<file path="src/rtl/dm_cache_pkg.sv">
`default_nettype none
// ============================================================================
// Module   : dm_cache_pkg
// Brief    : Shared types, widths and address field helpers for dm_wb_cache.
// Revision : 1.0 - initial release
// ============================================================================
package dm_cache_pkg;

  localparam int OFS_W    = 4;
  localparam int WORDS    = 4;
  localparam int ADDR_MAX = 64;

  typedef enum logic [3:0] {
    IDLE    = 4'd0,
    WB_REQ  = 4'd1,
    WB_WAIT = 4'd2,
    AL_REQ  = 4'd3,
    AL_WAIT = 4'd4,
    FL_SCAN = 4'd5,
    FL_REQ  = 4'd6,
    FL_WAIT = 4'd7,
    DONE    = 4'd8
  } state_e;

  function automatic int line_w(input int bit_w);
    return WORDS * bit_w;
  endfunction

  function automatic int tag_w(input int addr_w, input int idx_w);
    return addr_w - idx_w - OFS_W;
  endfunction

  // Helpers operate on a zero-extended address; callers truncate the result.
  function automatic logic [ADDR_MAX-1:0] addr_tag(input logic [ADDR_MAX-1:0] a, input int idx_w);
    return a >> (idx_w + OFS_W);
  endfunction

  function automatic logic [ADDR_MAX-1:0] addr_idx(input logic [ADDR_MAX-1:0] a, input int idx_w);
    return (a >> OFS_W) & ((ADDR_MAX'(1) << idx_w) - ADDR_MAX'(1));
  endfunction

  function automatic logic [1:0] addr_word(input logic [ADDR_MAX-1:0] a);
    return a[3:2];
  endfunction

endpackage
`default_nettype wire

</file>
<file path="src/rtl/dm_wb_cache_if.sv">
`default_nettype none
// ============================================================================
// Module   : dm_wb_cache_if
// Brief    : CPU-side and memory-side bus bundle of the data cache.
// Revision : 1.0 - initial release
// ============================================================================
interface dm_wb_cache_if #(
  parameter int BIT_W  = 32,
  parameter int ADDR_W = 32
);
  logic                i_proc_cen;
  logic                i_proc_wen;
  logic [ADDR_W-1:0]   i_proc_addr;
  logic [BIT_W-1:0]    i_proc_wdata;
  logic [BIT_W-1:0]    o_proc_rdata;
  logic                o_proc_stall;
  logic                i_proc_finish;
  logic                o_cache_finish;
  logic                o_mem_cen;
  logic                o_mem_wen;
  logic [ADDR_W-1:0]   o_mem_addr;
  logic [4*BIT_W-1:0]  o_mem_wdata;
  logic [4*BIT_W-1:0]  i_mem_rdata;
  logic                i_mem_stall;

  modport slave (
    input  i_proc_cen, i_proc_wen, i_proc_addr, i_proc_wdata, i_proc_finish,
    input  i_mem_rdata, i_mem_stall,
    output o_proc_rdata, o_proc_stall, o_cache_finish,
    output o_mem_cen, o_mem_wen, o_mem_addr, o_mem_wdata
  );

  modport master (
    output i_proc_cen, i_proc_wen, i_proc_addr, i_proc_wdata, i_proc_finish,
    output i_mem_rdata, i_mem_stall,
    input  o_proc_rdata, o_proc_stall, o_cache_finish,
    input  o_mem_cen, o_mem_wen, o_mem_addr, o_mem_wdata
  );
endinterface
`default_nettype wire

</file>
<file path="src/rtl/dm_cache_array.sv">
`default_nettype none
// ============================================================================
// Module   : dm_cache_array
// Brief    : Valid/dirty/tag/data storage with combinational read port.
// Revision : 1.0 - initial release
// ============================================================================
module dm_cache_array #(
  parameter int BIT_W = 32,
  parameter int TAG_W = 24,
  parameter int IDX_W = 4
) (
  input  wire logic                 i_clk,
  input  wire logic                 i_rst,
  input  wire logic [IDX_W-1:0]     i_rd_idx,
  output logic                      o_rd_valid,
  output logic                      o_rd_dirty,
  output logic [TAG_W-1:0]          o_rd_tag,
  output logic [4*BIT_W-1:0]        o_rd_line,
  input  wire logic                 i_wr_en,
  input  wire logic [IDX_W-1:0]     i_wr_idx,
  input  wire logic [1:0]           i_wr_word,
  input  wire logic [BIT_W-1:0]     i_wr_data,
  input  wire logic                 i_fill_en,
  input  wire logic [IDX_W-1:0]     i_fill_idx,
  input  wire logic [TAG_W-1:0]     i_fill_tag,
  input  wire logic [4*BIT_W-1:0]   i_fill_line,
  input  wire logic                 i_clr_en,
  input  wire logic [IDX_W-1:0]     i_clr_idx
);
  localparam int NLINES = 1 << IDX_W;

  logic [NLINES-1:0]  r_valid;
  logic [NLINES-1:0]  r_dirty;
  logic [TAG_W-1:0]   r_tag  [NLINES];
  logic [4*BIT_W-1:0] r_data [NLINES];

  assign o_rd_valid = r_valid[i_rd_idx];
  assign o_rd_dirty = r_dirty[i_rd_idx];
  assign o_rd_tag   = r_tag[i_rd_idx];
  assign o_rd_line  = r_data[i_rd_idx];

  always_ff @(posedge i_clk or posedge i_rst) begin
    if (i_rst) begin
      r_valid <= '0;
      r_dirty <= '0;
    end else begin
      if (i_fill_en) begin
        r_valid[i_fill_idx] <= 1'b1;
        r_dirty[i_fill_idx] <= 1'b0;
      end
      if (i_wr_en)  r_dirty[i_wr_idx]  <= 1'b1;
      if (i_clr_en) r_dirty[i_clr_idx] <= 1'b0;
    end
  end

  // Payload needs no reset: a cleared valid bit hides it.
  always_ff @(posedge i_clk) begin
    if (i_fill_en) begin
      r_tag[i_fill_idx]  <= i_fill_tag;
      r_data[i_fill_idx] <= i_fill_line;
    end else if (i_wr_en) begin
      r_data[i_wr_idx][i_wr_word*BIT_W +: BIT_W] <= i_wr_data;
    end
  end

endmodule
`default_nettype wire

</file>
<file path="src/rtl/dm_wb_cache.sv">
`default_nettype none
// ============================================================================
// Module   : dm_wb_cache
// Brief    : Direct-mapped write-back write-allocate data cache with flush.
//            Optional hit/miss counters when CACHE_PERF_EN is defined.
// Revision : 1.0 - initial release
// ============================================================================
module dm_wb_cache
  import dm_cache_pkg::*;
#(
  parameter int BIT_W  = 32,
  parameter int ADDR_W = 32,
  parameter int IDX_W  = 4
) (
  input  wire logic        i_clk,
  input  wire logic        i_rst,
  dm_wb_cache_if.slave     bus
`ifdef CACHE_PERF_EN
  ,
  output logic [31:0]      o_hit_cnt,
  output logic [31:0]      o_miss_cnt
`endif
);
  localparam int LINE_W = line_w(BIT_W);
  localparam int TAG_W  = tag_w(ADDR_W, IDX_W);

  state_e              r_state;
  logic [IDX_W-1:0]    r_fl_ptr;
  logic                r_mem_cen;
  logic                r_mem_wen;
  logic [ADDR_W-1:0]   r_mem_addr;
  logic [LINE_W-1:0]   r_mem_wdata;
  logic                r_cache_finish;

  logic [TAG_W-1:0]    w_req_tag;
  logic [IDX_W-1:0]    w_req_idx;
  logic [1:0]          w_req_word;
  logic [IDX_W-1:0]    w_rd_idx;
  logic                w_rd_valid;
  logic                w_rd_dirty;
  logic [TAG_W-1:0]    w_rd_tag;
  logic [LINE_W-1:0]   w_rd_line;
  logic [BIT_W-1:0]    w_rd_word;
  logic                w_hit;
  logic                w_flushing;
  logic [ADDR_W-1:0]   w_victim_addr;
  logic [ADDR_W-1:0]   w_req_line_addr;

  assign w_req_tag  = TAG_W'(addr_tag(ADDR_MAX'(bus.i_proc_addr), IDX_W));
  assign w_req_idx  = IDX_W'(addr_idx(ADDR_MAX'(bus.i_proc_addr), IDX_W));
  assign w_req_word = addr_word(ADDR_MAX'(bus.i_proc_addr));

  // The victim always shares the request index, so one read port serves both.
  assign w_flushing = (r_state == FL_SCAN) || (r_state == FL_REQ) || (r_state == FL_WAIT);
  assign w_rd_idx   = w_flushing ? r_fl_ptr : w_req_idx;

  dm_cache_array #(
    .BIT_W (BIT_W),
    .TAG_W (TAG_W),
    .IDX_W (IDX_W)
  ) u_array (
    .i_clk       (i_clk),
    .i_rst       (i_rst),
    .i_rd_idx    (w_rd_idx),
    .o_rd_valid  (w_rd_valid),
    .o_rd_dirty  (w_rd_dirty),
    .o_rd_tag    (w_rd_tag),
    .o_rd_line   (w_rd_line),
    .i_wr_en     ((r_state == IDLE) && bus.i_proc_cen && bus.i_proc_wen && w_hit),
    .i_wr_idx    (w_req_idx),
    .i_wr_word   (w_req_word),
    .i_wr_data   (bus.i_proc_wdata),
    .i_fill_en   ((r_state == AL_WAIT) && !bus.i_mem_stall),
    .i_fill_idx  (w_req_idx),
    .i_fill_tag  (w_req_tag),
    .i_fill_line (bus.i_mem_rdata),
    .i_clr_en    (((r_state == WB_WAIT) || (r_state == FL_WAIT)) && !bus.i_mem_stall),
    .i_clr_idx   (w_rd_idx)
  );

  assign w_rd_word       = w_rd_line[w_req_word*BIT_W +: BIT_W];
  assign w_hit           = w_rd_valid && (w_rd_tag == w_req_tag);
  assign w_victim_addr   = {w_rd_tag, w_rd_idx, {OFS_W{1'b0}}};
  assign w_req_line_addr = {w_req_tag, w_req_idx, {OFS_W{1'b0}}};

  assign bus.o_proc_rdata   = ((r_state == IDLE) && bus.i_proc_cen && !bus.i_proc_wen && w_hit)
                              ? w_rd_word : '0;
  assign bus.o_proc_stall   = bus.i_proc_cen && !((r_state == IDLE) && w_hit);
  assign bus.o_mem_cen      = r_mem_cen;
  assign bus.o_mem_wen      = r_mem_wen;
  assign bus.o_mem_addr     = r_mem_addr;
  assign bus.o_mem_wdata    = r_mem_wdata;
  assign bus.o_cache_finish = r_cache_finish;

  always_ff @(posedge i_clk or posedge i_rst) begin
    if (i_rst) begin
      r_state        <= IDLE;
      r_fl_ptr       <= '0;
      r_mem_cen      <= 1'b0;
      r_mem_wen      <= 1'b0;
      r_mem_addr     <= '0;
      r_mem_wdata    <= '0;
      r_cache_finish <= 1'b0;
    end else begin
      case (r_state)
        IDLE: begin
          // A pending CPU request takes priority over a flush request.
          if (bus.i_proc_cen) begin
            if (!w_hit) begin
              r_mem_cen <= 1'b1;
              if (w_rd_valid && w_rd_dirty) begin
                r_state     <= WB_REQ;
                r_mem_wen   <= 1'b1;
                r_mem_addr  <= w_victim_addr;
                r_mem_wdata <= w_rd_line;
              end else begin
                r_state    <= AL_REQ;
                r_mem_wen  <= 1'b0;
                r_mem_addr <= w_req_line_addr;
              end
            end
          end else if (bus.i_proc_finish) begin
            r_state  <= FL_SCAN;
            r_fl_ptr <= '0;
          end
        end
        WB_REQ: begin
          r_mem_cen <= 1'b0;
          r_mem_wen <= 1'b0;
          r_state   <= WB_WAIT;
        end
        WB_WAIT: begin
          if (!bus.i_mem_stall) begin
            r_state    <= AL_REQ;
            r_mem_cen  <= 1'b1;
            r_mem_addr <= w_req_line_addr;
          end
        end
        AL_REQ: begin
          r_mem_cen <= 1'b0;
          r_state   <= AL_WAIT;
        end
        AL_WAIT: begin
          if (!bus.i_mem_stall) r_state <= IDLE;
        end
        FL_SCAN: begin
          // After a write-back the same line is rescanned, now clean.
          if (w_rd_valid && w_rd_dirty) begin
            r_state     <= FL_REQ;
            r_mem_cen   <= 1'b1;
            r_mem_wen   <= 1'b1;
            r_mem_addr  <= w_victim_addr;
            r_mem_wdata <= w_rd_line;
          end else if (&r_fl_ptr) begin
            r_state        <= DONE;
            r_cache_finish <= 1'b1;
          end else begin
            r_fl_ptr <= r_fl_ptr + 1'b1;
          end
        end
        FL_REQ: begin
          r_mem_cen <= 1'b0;
          r_mem_wen <= 1'b0;
          r_state   <= FL_WAIT;
        end
        FL_WAIT: begin
          if (!bus.i_mem_stall) r_state <= FL_SCAN;
        end
        DONE: begin
          r_cache_finish <= 1'b1;
        end
        default: begin
          r_state <= IDLE;
        end
      endcase
    end
  end

`ifdef CACHE_PERF_EN
  logic r_miss_pend;
  logic w_req_done;

  assign w_req_done = (r_state == IDLE) && bus.i_proc_cen && w_hit;

  // The re-hit that ends a miss is credited to the miss counter only.
  always_ff @(posedge i_clk or posedge i_rst) begin
    if (i_rst) begin
      r_miss_pend <= 1'b0;
      o_hit_cnt   <= '0;
      o_miss_cnt  <= '0;
    end else begin
      if ((r_state == IDLE) && bus.i_proc_cen && !w_hit) r_miss_pend <= 1'b1;
      if (w_req_done) begin
        r_miss_pend <= 1'b0;
        if (r_miss_pend) begin
          if (o_miss_cnt != 32'hFFFF_FFFF) o_miss_cnt <= o_miss_cnt + 32'd1;
        end else begin
          if (o_hit_cnt != 32'hFFFF_FFFF) o_hit_cnt <= o_hit_cnt + 32'd1;
        end
      end
    end
  end
`endif

endmodule
`default_nettype wire

</file>
<file path="src/flat_wrapper.sv">
// flat-port wrapper written by rule: the top's interface ports become plain ports
module dm_wb_cache_flat import dm_cache_pkg::*;
#(
  parameter int BIT_W  = 32,
  parameter int ADDR_W = 32,
  parameter int IDX_W  = 4
)
  (i_clk, i_rst, bus_i_proc_cen, bus_i_proc_wen, bus_i_proc_addr, bus_i_proc_wdata, bus_i_proc_finish, bus_i_mem_rdata, bus_i_mem_stall, bus_o_proc_rdata, bus_o_proc_stall, bus_o_cache_finish, bus_o_mem_cen, bus_o_mem_wen, bus_o_mem_addr, bus_o_mem_wdata);
  dm_wb_cache_if #(.BIT_W(BIT_W), .ADDR_W(ADDR_W)) bus_i ();
  input  wire logic i_clk;
  input  wire logic i_rst;
  input wire logic [$bits(bus_i.i_proc_cen)-1:0] bus_i_proc_cen;
  input wire logic [$bits(bus_i.i_proc_wen)-1:0] bus_i_proc_wen;
  input wire logic [$bits(bus_i.i_proc_addr)-1:0] bus_i_proc_addr;
  input wire logic [$bits(bus_i.i_proc_wdata)-1:0] bus_i_proc_wdata;
  input wire logic [$bits(bus_i.i_proc_finish)-1:0] bus_i_proc_finish;
  input wire logic [$bits(bus_i.i_mem_rdata)-1:0] bus_i_mem_rdata;
  input wire logic [$bits(bus_i.i_mem_stall)-1:0] bus_i_mem_stall;
  output wire logic [$bits(bus_i.o_proc_rdata)-1:0] bus_o_proc_rdata;
  output wire logic [$bits(bus_i.o_proc_stall)-1:0] bus_o_proc_stall;
  output wire logic [$bits(bus_i.o_cache_finish)-1:0] bus_o_cache_finish;
  output wire logic [$bits(bus_i.o_mem_cen)-1:0] bus_o_mem_cen;
  output wire logic [$bits(bus_i.o_mem_wen)-1:0] bus_o_mem_wen;
  output wire logic [$bits(bus_i.o_mem_addr)-1:0] bus_o_mem_addr;
  output wire logic [$bits(bus_i.o_mem_wdata)-1:0] bus_o_mem_wdata;
  assign bus_i.i_proc_cen = bus_i_proc_cen;
  assign bus_i.i_proc_wen = bus_i_proc_wen;
  assign bus_i.i_proc_addr = bus_i_proc_addr;
  assign bus_i.i_proc_wdata = bus_i_proc_wdata;
  assign bus_i.i_proc_finish = bus_i_proc_finish;
  assign bus_i.i_mem_rdata = bus_i_mem_rdata;
  assign bus_i.i_mem_stall = bus_i_mem_stall;
  assign bus_o_proc_rdata = bus_i.o_proc_rdata;
  assign bus_o_proc_stall = bus_i.o_proc_stall;
  assign bus_o_cache_finish = bus_i.o_cache_finish;
  assign bus_o_mem_cen = bus_i.o_mem_cen;
  assign bus_o_mem_wen = bus_i.o_mem_wen;
  assign bus_o_mem_addr = bus_i.o_mem_addr;
  assign bus_o_mem_wdata = bus_i.o_mem_wdata;
  dm_wb_cache #(.BIT_W(BIT_W), .ADDR_W(ADDR_W), .IDX_W(IDX_W)) u_core (.i_clk(i_clk), .i_rst(i_rst), .bus(bus_i));
endmodule
</file>
<file path="config.mk">
export PLATFORM = ihp-sg13g2
export DESIGN_NAME = dm_wb_cache_flat
export DESIGN_NICKNAME = d
export VERILOG_FILES = /design/src/rtl/dm_cache_pkg.sv /design/src/rtl/dm_wb_cache_if.sv /design/src/rtl/dm_cache_array.sv /design/src/rtl/dm_wb_cache.sv /design/src/flat_wrapper.sv
export SDC_FILE = /design/constraint.sdc
export NUM_CORES = 2
export LEC_CHECK = 0
export BUFFER_PORTS_ARGS = -buffer_cell sg13g2_buf_2
export CORE_MARGIN = 20
export CORE_UTILIZATION = 30
export DETAILED_ROUTE_END_ITERATION = 8
export GPL_TIMING_DRIVEN = 1
export PLACE_DENSITY = 0.49
export RECOVER_POWER = 50
export SLEW_MARGIN = 20
export SYNTH_ARGS = -nofsm -noshare
export SYNTH_HDL_FRONTEND = slang
export SYNTH_SLANG_ARGS = --single-unit
</file>
<file path="constraint.sdc">
create_clock -name i_clk -period 9.5 [get_ports i_clk]
set_input_delay 1.9 -clock i_clk [delete_from_list [all_inputs] [get_ports i_clk]]
set_output_delay 1.9 -clock i_clk [all_outputs]
set_load 0.02 [all_outputs]
</file>
Yosys cells after proc, flatten, opt, wreduce, memory -nomap -nowiden
Memories as Yosys holds them, arrays and structs flattened.
Index checks and enable logic that the tools add are counted.
Storage, ports and cells
  register bits after elaboration: 203
  bits in writable memories: 2432
  input bits: 198
  word-level logic and storage cells: 396
  memories kept: 2
Cells by class
  add/sub/neg operators: 2
  order comparisons: 4
  equality and inequality tests: 23
  shift operators: 3
  muxes and demuxes: 183
  bitwise logic cells: 135
  reductions and logical operators: 35
Memories
  u_core.u_array.r_data: depth 16, bits a word 128, rd ports 1, clocked after memory_dff 0, write ports 1, line dm_cache_array.sv:35  | logic [4*BIT_W-1:0] r_data [NLINES];
  u_core.u_array.r_tag: depth 16, bits a word 24, rd ports 1, clocked after memory_dff 0, write ports 1, line dm_cache_array.sv:34  | logic [TAG_W-1:0] r_tag [NLINES];
Operators by type and width (number)
  $mux W128: 4
  $pmux W128 S2: 1
  $mux W32: 6
  $mux W1: 145
  $or A1 B1 Y1: 128
  $shift A32 B34 Y128 const A: 1
  $shiftx A128 B8 Y32: 1
  $shiftx A32 B34 Y128: 1
  $pmux W32 S3: 1
  $mux W4: 13
  $mux W16: 3
  $pmux W4 S9: 1
  $neg A7 Y34: 1
  $and A16 B16 Y16: 2
  $not A16 Y16: 2
  $or A16 B16 Y16: 2
  $eq A24 B24 Y1: 1
  $ne A2 B2 Y1 const B: 11
  $eq A4 B3 Y1 const B: 4
  $reduce_and A5 Y1: 3
  $logic_and A1 B1 Y1: 13
  $lt A4 B5 Y1 const B: 2
  $ne A3 B3 Y1 const B: 3
  $bmux W1 S4: 2
  23 further kinds: 34

Logic depth before layout (Yosys ltp)
  depth in word-level cells: 12
  depth in mapped cells: 22

Hierarchy
Synthesis repeated with hierarchy kept, for this count alone.
Second synthesis, totals
  cells, all modules: 10151
  area, all modules: 232435.0 µm²
Modules (own cells, without submodules)
  dm_cache_array: times used 1, cells an instance 9550, area each 216920.1 µm²
  dm_wb_cache: times used 1, cells an instance 601, area each 15514.9 µm²

Worst setup path after synthesis
Ideal clock, no wire load.
  path kind: input-to-output
  from: input port bus_i_proc_addr[7]
  to: output port bus_o_proc_stall
  data arrival time: 3.876 ns
  slack: 3.724 ns
  cell stages on the path: 21
  cells stage by stage: buf_4 > buf_8 > nor2b_1 > buf_4 > o21ai_1 > buf_2 > a221oi_1 > buf_2 > buf_8 > a22oi_1 > nand4_1 > buf_2 > xor2_1 > nor4_1 > and4_1 > buf_4 > buf_8 > buf_8 > buf_8 > buf_8 > a21oi_1
On the way
  cells in the longest elaborated chain, start to end: 7
  elaborated cells between the ends (all ways): 9
RTL lines
  from (decl): line flat_wrapper.sv:14  | input wire logic [$bits(bus_i.i_proc_addr)-1:0] bus_i_proc_addr;
  $mux W4 (*): line dm_wb_cache.sv:55  | assign w_rd_idx = w_flushing ? r_fl_ptr : w_req_idx;
  $mem_v2 Z16 W24 or $bmux W1 S4 (tied branches)
  $eq A24 B24 Y1 or $mux W1 (tied branches): line dm_wb_cache.sv:82, dm_cache_array.sv:37
  $logic_and A1 B1 Y1 (*): line dm_wb_cache.sv:82  | assign w_hit = w_rd_valid && (w_rd_tag == w_req_tag);
  $logic_and A1 B1 Y1 (*): line dm_wb_cache.sv:88  | assign bus.o_proc_stall = bus.i_proc_cen && !((r_state == IDLE) && w_hit);
  $logic_not A1 Y1 (*): line dm_wb_cache.sv:88
  $logic_and A1 B1 Y1 (*): line dm_wb_cache.sv:88
  to (decl): line flat_wrapper.sv:20  | output wire logic [$bits(bus_i.o_proc_stall)-1:0] bus_o_proc_stall;
Every way passes the cells marked *; elsewhere a longest branch is shown, timed or not. The select of a mux whose other input is x is not followed.

Worst setup path after layout
  from: input port bus_i_proc_addr[6]
  to: output port bus_o_proc_rdata[22]
On the way
  cells in the longest elaborated chain, start to end: 6
  elaborated cells between the ends (all ways): 10
RTL lines
  $mux W4 (*): line dm_wb_cache.sv:55
  parallel branches: the longest is 4 deep, another holds $mem_v2 Z16 W128
  $mux W32 (*): line dm_wb_cache.sv:87  | ? w_rd_word : '0;
  to (decl): line flat_wrapper.sv:19  | output wire logic [$bits(bus_i.o_proc_rdata)-1:0] bus_o_proc_rdata;
Mark *: on every way between the ends. The select of a mux whose other input is x is not followed.

==> results.toml <==
[detailed_routing]
drt_pass1_iterations = 5
routedWlPerCell_um = 45.3
via_per_inst = 7.06
drtIter0Drc = 12532
vias = 182221
wl_mm = 1170
drcViolationCount = 0
ant_nets = 0

[logic_synthesis]
synth_comb_area_leader = "simple AND/OR/NAND/NOR gates"
yosys.area.top_type = "dfrbpq_1"
synth_cells = 21966
yosys-top-cells-area = "dfrbpq_1 38%, nand3_1 11%, mux4_1 7.6%, and2_1 6.6%, nand4_1 6.4%"
synth_flop_cell = "dfrbpq_1"
synth_simple_gate_area_share_pct = 31.4
ys_types = 39
syn_area_per_cell_um2 = 15.6
muxShareOfSynthArea_pct = 10.6
yosysTopAreaCellShare_pct = 37.5
syn-cell-area_um2 = 343000
synthXorXnorAreaFrac_pct = 0.0761
synth.yosys.seq_area_share_pct = 37.5
synth_top_cells_by_count = "4108 x nand3_1, 2631 x dfrbpq_1, 2542 x nand2_1, 2494 x and2_1, 2119 x buf_1"
ys_warn_count = 1
synth_seq_cells = 2631
synth_most_common_cell = "nand3_1"
synth_compound_area_share_pct = 7.53

[grt]
grt_pass1_vias = 177494
antenna_found_initial = 115
grt_overflow = 0
track_usage_pct = 11.6
grt_pass1_wl_mm = 1620
grt_start_max_net_pins = 17

[power]
p_clk_share_pct = 31.3
swShare_pct = 25.2
seq_power_share_pct = 43.2
p_comb_share_pct = 25.5
switching_power_uw = 8800
power.leakage_uw = 49.8
pwr_density_cell_nw_per_um2 = 94.2
intPower_uw = 26000
ir_drop_mv = 5.35

[layout]
ff_latch_area_um2 = 129000
nets = 25918
fin_util_pct = 32.5
multi_input_comb_area_um2 = 171000
drive_gt1_share_pct = 3.17
area.growth.synth_to_final_pct = 7.82
n_fill_cell = 75369

[timing]
final_max_slew_viol_count = 0
fin_crit_ns = 8.43
hold_viol = 0
fmax_mhz = 119
clock_skew_ns = 0.0298
tightest_slew_ns = 1.81
rsz0062_at_grt = "false"
period_share_pct = 88.7
drv_fanout = 5
final.setup.tns_ns = 0
setup_viol = 0
max_slew_margin_pct = 27.8

[run_status]
violations = "max-fanout violations"
run_status = "finished, violations left"

[floorplanning]
die_area_um2 = 1230000
rows = 282
die_w_mm = 1.11
fp.dieH_mm = 1.11
io_pins = 394
start_util_pct = 30.1
taps = 0
core_area_um2 = 1140000

[worst_setup_path]
arrival_ns = 6.53
crit_type = "in -> out"
cp_max_fo = 8
startpoint_type = "input port"
cp-end-kind = "primary output"
r2r_slack_ns = 2.36
crit_required_ns = 7.60

[cts]
cts.clk_slew.worst_paths_ns = 0.02
cts_buffers = 399
cts-root-buf = "buf_16"
cts_tree = "done"
cts_setup_buffers = 0
clock_latency_ns = 0.56
cts_buffer_depth = 4
h-tree-depth = 6
ctsHoldBuffers = 0
clock_sinks = 2631
ctsResizeCount = 0

[placed_design]
globalplace.congestion = 0.536
hpwlAfterDp_mm = 921
io_buffers = 387

[run]
maxCapViolCount = 0

[hold_path]
hold_class = "reg -> reg"
[worst max-delay path, cell delays in order]
cell	delay [ns]
buf_1	0.22
buf_1	0.25
nand2_1	0.11
a21o_1	0.16
a221oi_1	0.91
buf_1	0.46
buf_1	0.23
a22oi_1	0.11
nand4_1	0.11
xor2_1	0.17
nor4_1	0.25
nand4_1	0.17
or4_1	0.69
buf_2	0.33
buf_1	0.18
nor2b_1	0.10
buf_2	0.13
[placed cells by master (no fill, tap or decap), types with 8 or more instances in the layout]
master     netlist  final
buf_4          379     21
and2_1        2494   2494
a21oi_1         35     35
or2_1          189    189
buf_2          239    330
antennanp        0     40
dfrbpq_1      2631   2631
nand3_1       4108   4108
a221oi_1       200    200
a22oi_1        364    364
xor2_1           8      8
a21o_1          14     14
inv_1           42     43
nand2b_1       390    390
tiehi            1   2432
nand4_1       2007   2007
and4_1          17     17
buf_1         2119   3960
buf_16         237    454
o21ai_1       2040   2040
nand3b_1        79     79
nand2_1       2542   2542
mux2_1         564    564
mux4_1         688    688
nor2_1          68     67
nor2b_1         43     43
xnor2_1         10     10
nor3_1          13     13
[final cells by class]
type / count / area share (%)
multi-input combinational: 15895 / 46.1
sequential: 2631 / 34.8
timing repair buffer: 4314 / 8.67
clock buffer: 454 / 5.56
tie: 2436 / 4.77
inverter: 43 / 0.0637
antenna: 40 / 0.0588
clock inverter: 2 / 0.00343
[metal layers]
layer,part of all wire (%),vias up,track usage [%],routed length [um]
Metal5,1.1,-,0.448,13300
Metal1,-,86074,-,-
Metal2,45,88238,25.1,527000
Metal4,5.8,446,1.05,67800
Metal3,48,7463,20.3,562000
[per-stage QoR]
| step | instance area (um2) | hold slack, ns | setup slack [ns] | power [uW] | std cells |
|---|---|---|---|---|---|
| after floorplan | 361000 | 0.280 | 3.72 | 21900 | 24400 |
| after global placement | 350000 | 0.293 | 1.22 | 23900 | 25319 |
| after detailed placement | 350000 | 0.294 | 1.20 | 23900 | 25319 |
| after CTS | 371000 | 0.303 | 1.18 | 34700 | 25775 |
| after global routing | 370000 | 0.324 | 0.759 | 35900 | 25797 |
| final | 370000 | 0.298 | 1.07 | 34900 | 25815 |
[power by group through the flow]
stage	logic [uW]	clock network, uW	registers, uW
CTS	8790	10900	15100
detailed placement	8760	0	15200
global route	9450	11300	15100
floorplan	6830	0	15100
global placement	8750	0	15200
finish	8900	10900	15100
[path summary, 6_finish.rpt]
kind                                                   from                                       to  depth (start not counted)
max in group asynchronous                             i_rst   u_core.bus.o_mem_wdata[85]$_DFFE_PP0P_                          7
max                                      bus_i_proc_addr[6]                     bus_o_proc_rdata[22]                         17
min                        u_core.bus.o_mem_cen$_DFFE_PP0P_         u_core.bus.o_mem_cen$_DFFE_PP0P_                          2
min in group asynchronous                             i_rst  u_core.bus.o_mem_wdata[104]$_DFFE_PP0P_                          2
min reg2reg                u_core.bus.o_mem_cen$_DFFE_PP0P_         u_core.bus.o_mem_cen$_DFFE_PP0P_                          2
max reg2reg                   u_core.r_state[1]$_DFFE_PP0P_   u_core.u_array.r_data[1][98]$_DFFE_PP_                         19
[cells by family (layout without fill, tap and decap cells)]
family | Yosys count | in the layout
other | 2 | 2476
multiplexers | 1252 | 1252
AND/OR/NAND/NOR | 11971 | 11971
flip-flops | 2631 | 2631
XOR/XNOR | 18 | 18
AO/OA/AOI/OAI | 2654 | 2654
buffers and inverters | 3438 | 4813
[registers in the layout, indices dropped and copies added (netlist names), 4 cells and up]
name / count
u_core.r_fl_ptr: 4
u_core.bus.o_mem_wdata: 128
u_core.bus.o_mem_addr: 28
u_core.u_array.r_valid: 16
u_core.u_array.r_data: 2048
u_core.r_state: 4
u_core.u_array.r_dirty: 16
u_core.u_array.r_tag: 384
Note: power is estimated with default switching activity, not from simulation.
